## src/rtl/fetch_pc_if.sv

```systemverilog
// fetch_pc_if
//   Control/fetch bundle between the control decoder (master) and the
//   program-counter unit (slave).
//   Parameters: PC_W (address width), OFF_W (relative branch field width).
//   Master drives : Stall, Branch, Jump, Call, Ret, Target, JumpAddr
//                   (+ Halt when FETCH_HALT_EN is defined)
//   Slave drives  : PC, RasEmpty, RasFull, RasErr
//                   (+ Halted when FETCH_HALT_EN is defined)
//   Optional feature macro: FETCH_HALT_EN.
//   There is no valid/ready pairing here: every control input is a level that
//   is sampled at each rising clock edge, and every output is a registered
//   level that is valid for the whole cycle following that edge.
interface fetch_pc_if #(
  parameter int PC_W  = 8,
  parameter int OFF_W = 3
);
  logic             Stall;
  logic             Branch;
  logic             Jump;
  logic             Call;
  logic             Ret;
  logic [OFF_W-1:0] Target;
  logic [PC_W-1:0]  JumpAddr;
  logic [PC_W-1:0]  PC;
  logic             RasEmpty;
  logic             RasFull;
  logic             RasErr;
`ifdef FETCH_HALT_EN
  logic             Halt;
  logic             Halted;
`endif

  modport master (
    output Stall, Branch, Jump, Call, Ret, Target, JumpAddr,
`ifdef FETCH_HALT_EN
    output Halt,
    input  Halted,
`endif
    input  PC, RasEmpty, RasFull, RasErr
  );

  modport slave (
    input  Stall, Branch, Jump, Call, Ret, Target, JumpAddr,
`ifdef FETCH_HALT_EN
    input  Halt,
    output Halted,
`endif
    output PC, RasEmpty, RasFull, RasErr
  );
endinterface

```

## src/rtl/fetch_pc_unit.sv

```systemverilog
// fetch_pc_unit
//   Program-counter / instruction-fetch unit. Each cycle selects the next
//   fetch address from: sequential (+1), relative branch, absolute jump,
//   call (push return address) or return (pop return address).
//   Priority: Init > Stall > Ret > Call > Jump > Branch > sequential.
//   Ports:
//     CLK   - clock, all state updates on the rising edge
//     Init  - synchronous active-high reset
//     bus   - fetch_pc_if.slave (controls in, PC / RAS status out)
//   Optional feature macro: FETCH_HALT_EN adds Halt/Halted; once Halted is
//   set the PC and return stack freeze until Init.
module fetch_pc_unit #(
  parameter int              PC_W      = 8,
  parameter int              OFF_W     = 3,
  parameter int              OFF_SHIFT = 2,
  parameter int              RAS_DEPTH = 4,
  parameter logic [PC_W-1:0] RESET_PC  = '0
) (
  input logic       CLK,
  input logic       Init,
  fetch_pc_if.slave bus
);

  localparam int SP_W  = $clog2(RAS_DEPTH);
  localparam int CNT_W = $clog2(RAS_DEPTH + 1);
  localparam logic [PC_W-1:0]  PC_ONE   = PC_W'(1);
  localparam logic [SP_W-1:0]  SP_ONE   = SP_W'(1);
  localparam logic [CNT_W-1:0] CNT_ONE  = CNT_W'(1);
  localparam logic [CNT_W-1:0] CNT_FULL = CNT_W'(RAS_DEPTH);

  // Return-address stack: circular buffer. sp points at the next free slot;
  // when full it points at the oldest entry, so a push on full overwrites it.
  logic [PC_W-1:0]  ras_mem [RAS_DEPTH];
  logic [SP_W-1:0]  sp_r,  sp_n;
  logic [CNT_W-1:0] cnt_r, cnt_n;
  logic [PC_W-1:0]  pc_r,  pc_n;
  logic             err_r, err_n;
  logic             push;
  logic             frozen;
  logic [PC_W-1:0]  pc_inc;
  logic [PC_W-1:0]  off;

`ifdef FETCH_HALT_EN
  logic halted_r;

  always_ff @(posedge CLK) begin
    if (Init)
      halted_r <= 1'b0;
    else if (bus.Halt && !bus.Stall)
      halted_r <= 1'b1;
  end

  // The edge that raises Halted still performs its normal update; freezing
  // starts on the following edge.
  assign frozen     = halted_r;
  assign bus.Halted = halted_r;
`else
  assign frozen = 1'b0;
`endif

  // Sign-extend the branch field to PC width, then scale to branch granularity.
  assign off    = PC_W'($signed(bus.Target)) << OFF_SHIFT;
  assign pc_inc = pc_r + PC_ONE;

  always_comb begin
    pc_n  = pc_r;
    sp_n  = sp_r;
    cnt_n = cnt_r;
    err_n = 1'b0;
    push  = 1'b0;
    if (frozen || bus.Stall) begin
      // hold everything; RasErr drops
    end else if (bus.Ret) begin
      if (cnt_r != '0) begin
        pc_n  = ras_mem[sp_r - SP_ONE];
        sp_n  = sp_r - SP_ONE;
        cnt_n = cnt_r - CNT_ONE;
      end else begin
        pc_n  = pc_inc;
        err_n = 1'b1;
      end
    end else if (bus.Call) begin
      push = 1'b1;
      sp_n = sp_r + SP_ONE;
      pc_n = bus.JumpAddr;
      if (cnt_r == CNT_FULL)
        err_n = 1'b1;
      else
        cnt_n = cnt_r + CNT_ONE;
    end else if (bus.Jump) begin
      pc_n = bus.JumpAddr;
    end else if (bus.Branch) begin
      pc_n = pc_r + off;
    end else begin
      pc_n = pc_inc;
    end
  end

  always_ff @(posedge CLK) begin
    if (Init) begin
      pc_r  <= RESET_PC;
      sp_r  <= '0;
      cnt_r <= '0;
      err_r <= 1'b0;
    end else begin
      pc_r  <= pc_n;
      sp_r  <= sp_n;
      cnt_r <= cnt_n;
      err_r <= err_n;
    end
  end

  // Stack contents need no reset: the count alone defines what is valid.
  always_ff @(posedge CLK) begin
    if (push && !Init)
      ras_mem[sp_r] <= pc_inc;
  end

  assign bus.PC       = pc_r;
  assign bus.RasEmpty = (cnt_r == '0);
  assign bus.RasFull  = (cnt_r == CNT_FULL);
  assign bus.RasErr   = err_r;

endmodule

```

## src/flat_wrapper.sv

```systemverilog
// flat-port wrapper written by rule: the top's interface ports become plain ports
module fetch_pc_unit_flat 
#(
  parameter int              PC_W      = 8,
  parameter int              OFF_W     = 3,
  parameter int              OFF_SHIFT = 2,
  parameter int              RAS_DEPTH = 4,
  parameter logic [PC_W-1:0] RESET_PC  = '0
)
  (CLK, Init, bus_Stall, bus_Branch, bus_Jump, bus_Call, bus_Ret, bus_Target, bus_JumpAddr, bus_PC, bus_RasEmpty, bus_RasFull, bus_RasErr);
  fetch_pc_if #(.PC_W(PC_W), .OFF_W(OFF_W)) bus_i ();
  input logic CLK;
  input logic Init;
  input wire logic [$bits(bus_i.Stall)-1:0] bus_Stall;
  input wire logic [$bits(bus_i.Branch)-1:0] bus_Branch;
  input wire logic [$bits(bus_i.Jump)-1:0] bus_Jump;
  input wire logic [$bits(bus_i.Call)-1:0] bus_Call;
  input wire logic [$bits(bus_i.Ret)-1:0] bus_Ret;
  input wire logic [$bits(bus_i.Target)-1:0] bus_Target;
  input wire logic [$bits(bus_i.JumpAddr)-1:0] bus_JumpAddr;
  output wire logic [$bits(bus_i.PC)-1:0] bus_PC;
  output wire logic [$bits(bus_i.RasEmpty)-1:0] bus_RasEmpty;
  output wire logic [$bits(bus_i.RasFull)-1:0] bus_RasFull;
  output wire logic [$bits(bus_i.RasErr)-1:0] bus_RasErr;
  assign bus_i.Stall = bus_Stall;
  assign bus_i.Branch = bus_Branch;
  assign bus_i.Jump = bus_Jump;
  assign bus_i.Call = bus_Call;
  assign bus_i.Ret = bus_Ret;
  assign bus_i.Target = bus_Target;
  assign bus_i.JumpAddr = bus_JumpAddr;
  assign bus_PC = bus_i.PC;
  assign bus_RasEmpty = bus_i.RasEmpty;
  assign bus_RasFull = bus_i.RasFull;
  assign bus_RasErr = bus_i.RasErr;
  fetch_pc_unit #(.PC_W(PC_W), .OFF_W(OFF_W), .OFF_SHIFT(OFF_SHIFT), .RAS_DEPTH(RAS_DEPTH), .RESET_PC(RESET_PC)) u_core (.CLK(CLK), .Init(Init), .bus(bus_i));
endmodule
```

## config.mk

```make
export PLATFORM = asap7
export DESIGN_NAME = fetch_pc_unit_flat
export DESIGN_NICKNAME = d
export VERILOG_FILES = /design/src/rtl/fetch_pc_if.sv /design/src/rtl/fetch_pc_unit.sv /design/src/flat_wrapper.sv
export SDC_FILE = /design/constraint.sdc
export NUM_CORES = 1
export LEC_CHECK = 0
export BUFFER_PORTS_ARGS = -buffer_cell BUFx4_ASAP7_75t_R
export CAP_MARGIN = 20
export CORE_ASPECT_RATIO = 0.75
export CORE_MARGIN = 2
export CORE_UTILIZATION = 55
export CORNER = TC
export DETAILED_ROUTE_END_ITERATION = 10
export PLACE_DENSITY_LB_ADDON = 0.12
export REMOVE_ABC_BUFFERS = 1
export SETUP_SLACK_MARGIN = 40.0
export SLEW_MARGIN = 0
export SYNTH_ARGS = -nofsm -noshare
export SYNTH_HDL_FRONTEND = slang
export SYNTH_SLANG_ARGS = --single-unit
```

## constraint.sdc

```tcl
# times in ps, capacitances in fF
create_clock -name CLK -period 380 [get_ports CLK]
set_input_delay 19 -clock CLK [delete_from_list [all_inputs] [get_ports CLK]]
set_output_delay 19 -clock CLK [all_outputs]
set_load 1 [all_outputs]
```

==> results.txt, run 1 <==
# setup viols final -> 0
H-tree depth -> 2
Gate power share -> 31.3%
Post-DP HPWL -> 589 um
CTS Hold Bufs -> 0
ANT nets after route -> 0
Worst VDD drop -> 0.00379 V
Layout Cells excl Fill -> 400
Synthesized cell area -> 40.5 sq um
Design Power -> 0.000442 W
Boundary pin count -> 29
Post-Synthesis Cells -> 328
Clock power share -> 20.8%
Most frequent cells after synthesis -> 51 x NAND2x1, 46 x DFFHQNx1, 38 x OA21x2
Worst skew pair latency -> 59 ps
Input/output buffers -> 28
CP Data Required Time -> 438 ps
Crit Path Category -> flip-flop to flip-flop
CTS max path bufs -> 2
YS warnings -> 1
Clock Skew -> 6.29 ps
Pwr dens -> 9900 mW/mm^2
Synthesized area per cell -> 0.124 sq um
Area growth, synth to finish -> 10.1%
Most common cell in the synthesized netlist -> NAND2x1
Number of cells on the worst reg-to-reg path -> 9
Post-synth top flop -> DFFHQNx1
Final net count -> 366
Iter 0 DRT Violations -> 89
Min Tclk post-route -> 331 ps
Die W -> 13.9 um
Switch share -> 29.2%
Fin. Hold Viols -> 0
Register area share after synthesis -> 33.1%
Fillcell total -> 380
Ys async rst share -> 0%
DR DRC count -> 0
HP Class -> input port to flip-flop
Psw -> 0.000129 W
Clk slew on worst S/H paths -> 42 ps
Synth area leader -> DFFHQNx1
Leak Pwr -> 39.3 nW
Synth cell types -> 31
Final GP Congestion -> 0.594
DR vias/cell -> 7.47
Die ar. -> 159 sq um
Worst Setup End Kind -> flip-flop
Internal -> 0.000313 W
Root Driver -> BUFx2
Flop pwr share -> 47.9%
Row count -> 26
Global-route wire length before repair -> 1260 um
GRT Overall Usage -> 5.92%
Layout cell share with drive strength beyond 1 -> 40.5%
Starting density of the core -> 58.8%
Worst slack, placed -> 45.6 ps
Unrepaired setup endpoints after global routing -> false
Post-Route WL -> 795 um
Fin worst setup slack -> 49.2 ps
Number of global-route vias before repair -> 2579
TritonCTS clock tree -> done
GR Overflow Total -> 0
Yosys reg bits -> 46
CP Max Fanout -> 3
TritonRoute pass-1 iters -> 4
Clock buffer count from CTS -> 5
Diode count -> 0
Largest net degree at the start of global routing -> 17
Hold Path Stages -> 3
Fin crit share -> 87.0%
Core area -> 69.0 sq um
DR vias -> 2989
Fmax -> 3020 MHz
Largest cells by area after synthesis -> DFFHQNx1 33%, NAND2x1 11%, OA21x2 9.6%
Wire length per cell -> 1.99 um
Worst Max-Slew Pin Slew -> 154 ps
CP startpoint kind -> flip-flop
Max Cap Viol -> 0
Slew headroom -> 51.8%
Dpl cells -> 390
Synth top area share -> 33.1%
Crit path DAT -> 388 ps
Clock sink count -> 46
Final core utilization -> 64.7%
Outcome -> complete, no violations
Die Ht -> 11.4 um
Final Max Tran Viols -> 0
## layout by cell type, fill, tap and decap left out, types with 2 or more instances in the layout
| master | n |
|---|---|
| OR3x1 | 12 |
| AND2x2 | 9 |
| NOR3x1 | 2 |
| BUFx2 | 6 |
| OR5x1 | 5 |
| AND5x1 | 2 |
| OA21x2 | 38 |
| INVx1 | 27 |
| NAND3x1 | 2 |
| DFFHQNx1 | 46 |
| OAI21x1 | 12 |
| AND3x1 | 7 |
| AO32x1 | 3 |
| INVx2 | 2 |
| AND4x1 | 3 |
| OA211x2 | 20 |
| BUFx4 | 28 |
| AO221x1 | 5 |
| NAND2x1 | 51 |
| AO21x1 | 24 |
| XOR2x2 | 3 |
| XNOR2x2 | 9 |
| OR2x2 | 12 |
| NOR2x1 | 2 |
| BUFx3 | 9 |
## routing by layer
| metal | part of all wire (%) | wire [um] | track usage [%] | vias up |
|---|---|---|---|---|
| M1 | - | - | - | 1162 |
| M2 | 41 | 329 | 14.9 | 1607 |
| M3 | 46 | 363 | 10.9 | 193 |
| M4 | 10 | 80 | 1.70 | 27 |
| M5 | 2.6 | 21 | 1.20 | 0 |
| M6 | 0 | 0 | 0 | 0 |
| M7 | 0 | 0 | 0 | - |
## cell type report
class	instances	area (sq um)	share of cell area (%)
clock inverters	1	0.0729	0.163
flip-flops and latches	46	13.4	30.1
repair buffers	37	3.65	8.17
inverters	29	1.30	2.91
multi-input cells	228	23.8	53.3
clock buffers	7	0.875	1.96
well taps	52	1.52	3.40
## critical path: stages (launching register included)
cell and delay [ps]:
DFFHQNx1 66, INVx2 15, AND2x4 22, FAx1 36, XNOR2x2 46, XNOR2x2 25
OR3x1 28, AO32x1 29, AO221x1 29, OA211x2 36
## state kept, by name (all words and copies together) (netlist names)
signal,flops
u_core.ras_mem,32
u_core.bus.PC,8
u_core.cnt_r,3
u_core.sp_r,2
u_core.bus.RasErr,1
## metrics by stage
step,TNS [ps],hold slack (ps),cell area (sq um)
4_1_cts,0,3.62,44.4
3_3_place_gp,0,64.3,43.4
6_report,0,4.01,44.6
2_1_floorplan,-37.4,38.4,38.4
3_5_place_dp,0,64.2,43.4
5_1_grt,0,2.14,44.6
## cells by family after synthesis
group           Yosys count  share of synthesized area (%)
buf+inv                  54                           8.34
flops                    46                           33.1
simple gates            108                           24.6
fa+ha+maj                 1                          0.503
xor+xnor                 13                           5.18
compound gates          106                           28.3
## power groups by stage
| stage | Sequential, W | Clock (W) | Combinational [W] |
|---|---|---|---|
| after floorplan | 0.000219 | 0 | 0.000108 |
| after global placement | 0.000218 | 0 | 0.000136 |
| after detailed placement | 0.000218 | 0 | 0.000137 |
| after CTS | 0.000211 | 0.0000928 | 0.000137 |
| after global routing | 0.000213 | 0.0000965 | 0.000145 |
| final | 0.000211 | 0.0000919 | 0.000138 |
## final timing paths
path / slack (ps) / start / to
setup / recovery: 49 / u_core.bus.PC[2] / u_core.bus.PC[4]
hold / removal: 4 / bus_JumpAddr[6] / u_core.bus.PC[6]
hold reg to reg: 63 / u_core.ras_mem[1][7] / u_core.ras_mem[1][7]
setup reg to reg: 49 / u_core.bus.PC[2] / u_core.bus.PC[4]
## timing repair
action	CTS	global route
endpoints found under the hold margin	0	0
endpoints found under the setup margin	0	1
gates resized for setup	0	3
setup buffers	0	2
Note: power is estimated with default switching activity, not from simulation.
==> run 2, diff against run 1 <==
ABC_AREA = 0   (was unset)
CORE_UTILIZATION = 54   (was 55)
clock period = 280 ps   (was 380 ps; I/O delays follow)
==> results.txt, run 2 (synthesis results as in run 1) <==
Max reg flops -> 32 (unchanged)
Fin. Hold Viols -> 0 (unchanged)
GR Overflow Total -> 0 (unchanged)
Internal -> 0.000438 W (+40%)
Iter 0 DRT Violations -> 94 (+5.6%)
Switch share -> 29.5% (+0.34 points)
GRT Overall Usage -> 6.47% (+0.56 points)
Clock sink count -> 46 (unchanged)
Fin crit share -> 113% (+26 points)
Input/output buffers -> 28 (unchanged)
Clock buffer count from CTS -> 5 (unchanged)
HP Class -> input port to flip-flop
DR DRC count -> 0 (unchanged)
Global-route wire length before repair -> 1370 um (+9.2%)
Worst skew pair latency -> 56 ps (-2 ps)
Failing checks -> negative setup slack
Worst Setup End Kind -> flip-flop
Number of cells on the worst reg-to-reg path -> 9 (unchanged)
CP cell instances -> INVx1 > AND2x2 > FAx1 > XNOR2x2 > XNOR2x2 > OR3x1 > AO32x1 > AO221x1 > OA211x2
TritonRoute pass-1 iters -> 2 (-2)
Die Ht -> 11.5 um (+0.59%)
Crit Reg-Reg Endpoint -> u_core.bus.PC[4]
Boundary pin count -> 29 (unchanged)
CP startpoint kind -> flip-flop
Pwr dens -> 12400 mW/mm^2 (+26%)
# setup viols final -> 6 (+6)
Starting density of the core -> 56.0% (-2.8 points)
Fmax -> 3170 MHz (+4.7%)
Layout cell share with drive strength beyond 1 -> 49.7% (+9.2 points)
Worst R2R Start -> u_core.bus.PC[2]
ANT nets after route -> 0 (unchanged)
CP Data Required Time -> 340 ps (-97 ps)
Largest net degree at the start of global routing -> 17 (unchanged)
Multi-input gate area -> 24.4 sq um (+2.4%)
Fin worst setup slack -> -35.9 ps (-85.1 ps)
Clock Skew -> 5.21 ps (-1.08 ps)
Critical path's largest stage delay -> 63 ps (-3 ps)
Diode count -> 0 (unchanged)
Unrepaired setup endpoints after global routing -> true
FF/Latch Area -> 13.4 sq um (unchanged)
Die ar. -> 161 sq um (+1.3%)
Reg2Reg Setup Slack -> -36 ps (-85 ps)
Final net count -> 411 (+12%)
Post-Route WL -> 902 um (+13%)
Dpl cells -> 412 (+5.6%)
Hold EP -> u_core.bus.PC[2]
H-tree depth -> 2 (unchanged)
Most common cell after layout, fill and taps aside -> DFFHQNx1
Final GP Congestion -> 0.600 (+1.1%)
Most frequent cell on the critical path -> XNOR2x2
Area growth, synth to finish -> 23.2%
Crit Path Category -> flip-flop to flip-flop
DR vias/cell -> 7.17 (-4.0%)
Max Cap Viol -> 0 (unchanged)
Register bank with the most flops -> u_core.ras_mem
CP Max Fanout -> 2 (-1)
Outcome -> complete, but fails checks
Layout Cells excl Fill -> 446 (+12%)
CTS max path bufs -> 2 (unchanged)
Die W -> 14.0 um (+0.65%)
Crit path DAT -> 376 ps (-12 ps)
Flop pwr share -> 46.7% (-1.2 points)
Fillcell total -> 395 (+3.9%)
Worst hold start -> bus_Stall
Post-DP HPWL -> 612 um (+3.8%)
Psw -> 0.000183 W (+42%)
DR vias -> 3198 (+7.0%)
Core area -> 72.4 sq um (+5.0%)
Root Driver -> BUFx2
Most frequent cells in the layout -> 46 x DFFHQNx1, 41 x NAND2x1, 38 x OA21x2, 38 x BUFx3, 28 x BUFx4
Final core utilization -> 69.0% (+4.3 points)
TritonCTS clock tree -> done
Final Max Tran Viols -> 0 (unchanged)
Worst Max-Slew Pin Slew -> 94.0 ps (-60.2 ps)
Hold Path Stages -> 2 (-1)
Critical path's slowest cell -> DFFHQNx1
Leak Pwr -> 49.5 nW (+26%)
Gate power share -> 35.5% (+4.2 points)
Row count -> 27 (+3.8%)
Worst VDD drop -> 0.00422 V (+11%)
Slew headroom -> 70.6% (+19 points)
Number of global-route vias before repair -> 2859 (+11%)
Clk slew on worst S/H paths -> 40 ps (-2 ps)
Min Tclk post-route -> 316 ps (-14.9 ps)
Wire length per cell -> 2.02 um (+1.8%)
Clock power share -> 17.8% (-3.0 points)
## run 2: cell types whose count changed in the layout (fill, tap and decap cells not counted), moves of 2 or more
cell,change
BUFx3,+29
BUFx10,+2
BUFx6f,+15
NAND2x2,+10
NAND2x1,-10
## run 2: metrics by stage
stage               TNS (ps)  power, W  worst slack [ps]  hold slack [ps]  area, sq um
global route            -183  0.000638             -46.0             6.02         50.0
CTS                    -46.3  0.000611             -33.6             1.84         48.7
global placement       -42.4  0.000489             -31.2             64.7         45.3
floorplan              -2437  0.000444              -103             33.4         38.4
finish                  -115  0.000621             -35.9             8.01         50.0
detailed placement     -47.1  0.000491             -32.6             64.4         45.3
## run 2: how the worst max path moves through the flow
stage / cells after the start / startpoint / to / slack (ps)
final: 9 / u_core.bus.PC[2] / u_core.bus.PC[4] / -36
after global routing: 9 / u_core.bus.PC[2] / u_core.bus.PC[4] / -46
after CTS: 9 / u_core.bus.PC[2] / u_core.bus.PC[4] / -34
after detailed placement: 9 / u_core.bus.PC[2] / u_core.bus.PC[4] / -33
after global placement: 9 / u_core.bus.PC[2] / u_core.bus.PC[4] / -31
after floorplan: 4 / u_core.sp_r[1] / u_core.ras_mem[1][0] / -103
## run 2: cell type report
cell class | instances | share of cell area, %
well taps | 54 | 3.15
inverters | 29 | 2.71
flip-flops and latches | 46 | 26.9
clock buffers | 7 | 1.55
multi-input cells | 228 | 48.8
repair buffers | 82 | 16.9
## run 2: timing repair
| item | 4_1_cts | 5_1_grt |
|---|---|---|
| pin swaps | 20 | 15 |
| setup buffers | 16 | 6 |
| resized for setup | 32 | 14 |
| hold endpoints to repair | 0 | 1 |
| setup endpoints to repair | 35 | 40 |
| gates cloned | 2 | 2 |
| hold buffers | 0 | 1 |
## run 2: routing by layer
| metal | global-route usage, % | wire, um | part of all wire, % |
|---|---|---|---|
| M2 | 15.7 | 357 | 40 |
| M3 | 12.8 | 430 | 48 |
| M4 | 1.52 | 90 | 10 |
| M5 | 1.29 | 23 | 2.5 |
| M6 | 0 | 0 | 0 |
| M7 | 0 | 0 | 0 |
## run 2: power groups by stage
stage	sequential [W]	clock (W)	combinational, W
2_1_floorplan	0.000297	0	0.000147
3_3_place_gp	0.000293	0	0.000196
3_5_place_dp	0.000294	0	0.000197
4_1_cts	0.000288	0.000111	0.000211
5_1_grt	0.000292	0.000116	0.000229
6_report	0.000290	0.000111	0.000220
## run 2: critical path, delay by kind of cell (launching register included)
family / cells / cell delay [ps]
AO/OA/AOI/OAI: 3 / 97
XOR/XNOR: 2 / 68
flip-flops: 1 / 63
AND/OR/NAND/NOR: 2 / 52
adder cells (fa/ha/maj): 1 / 28
buffers and inverters: 1 / 14
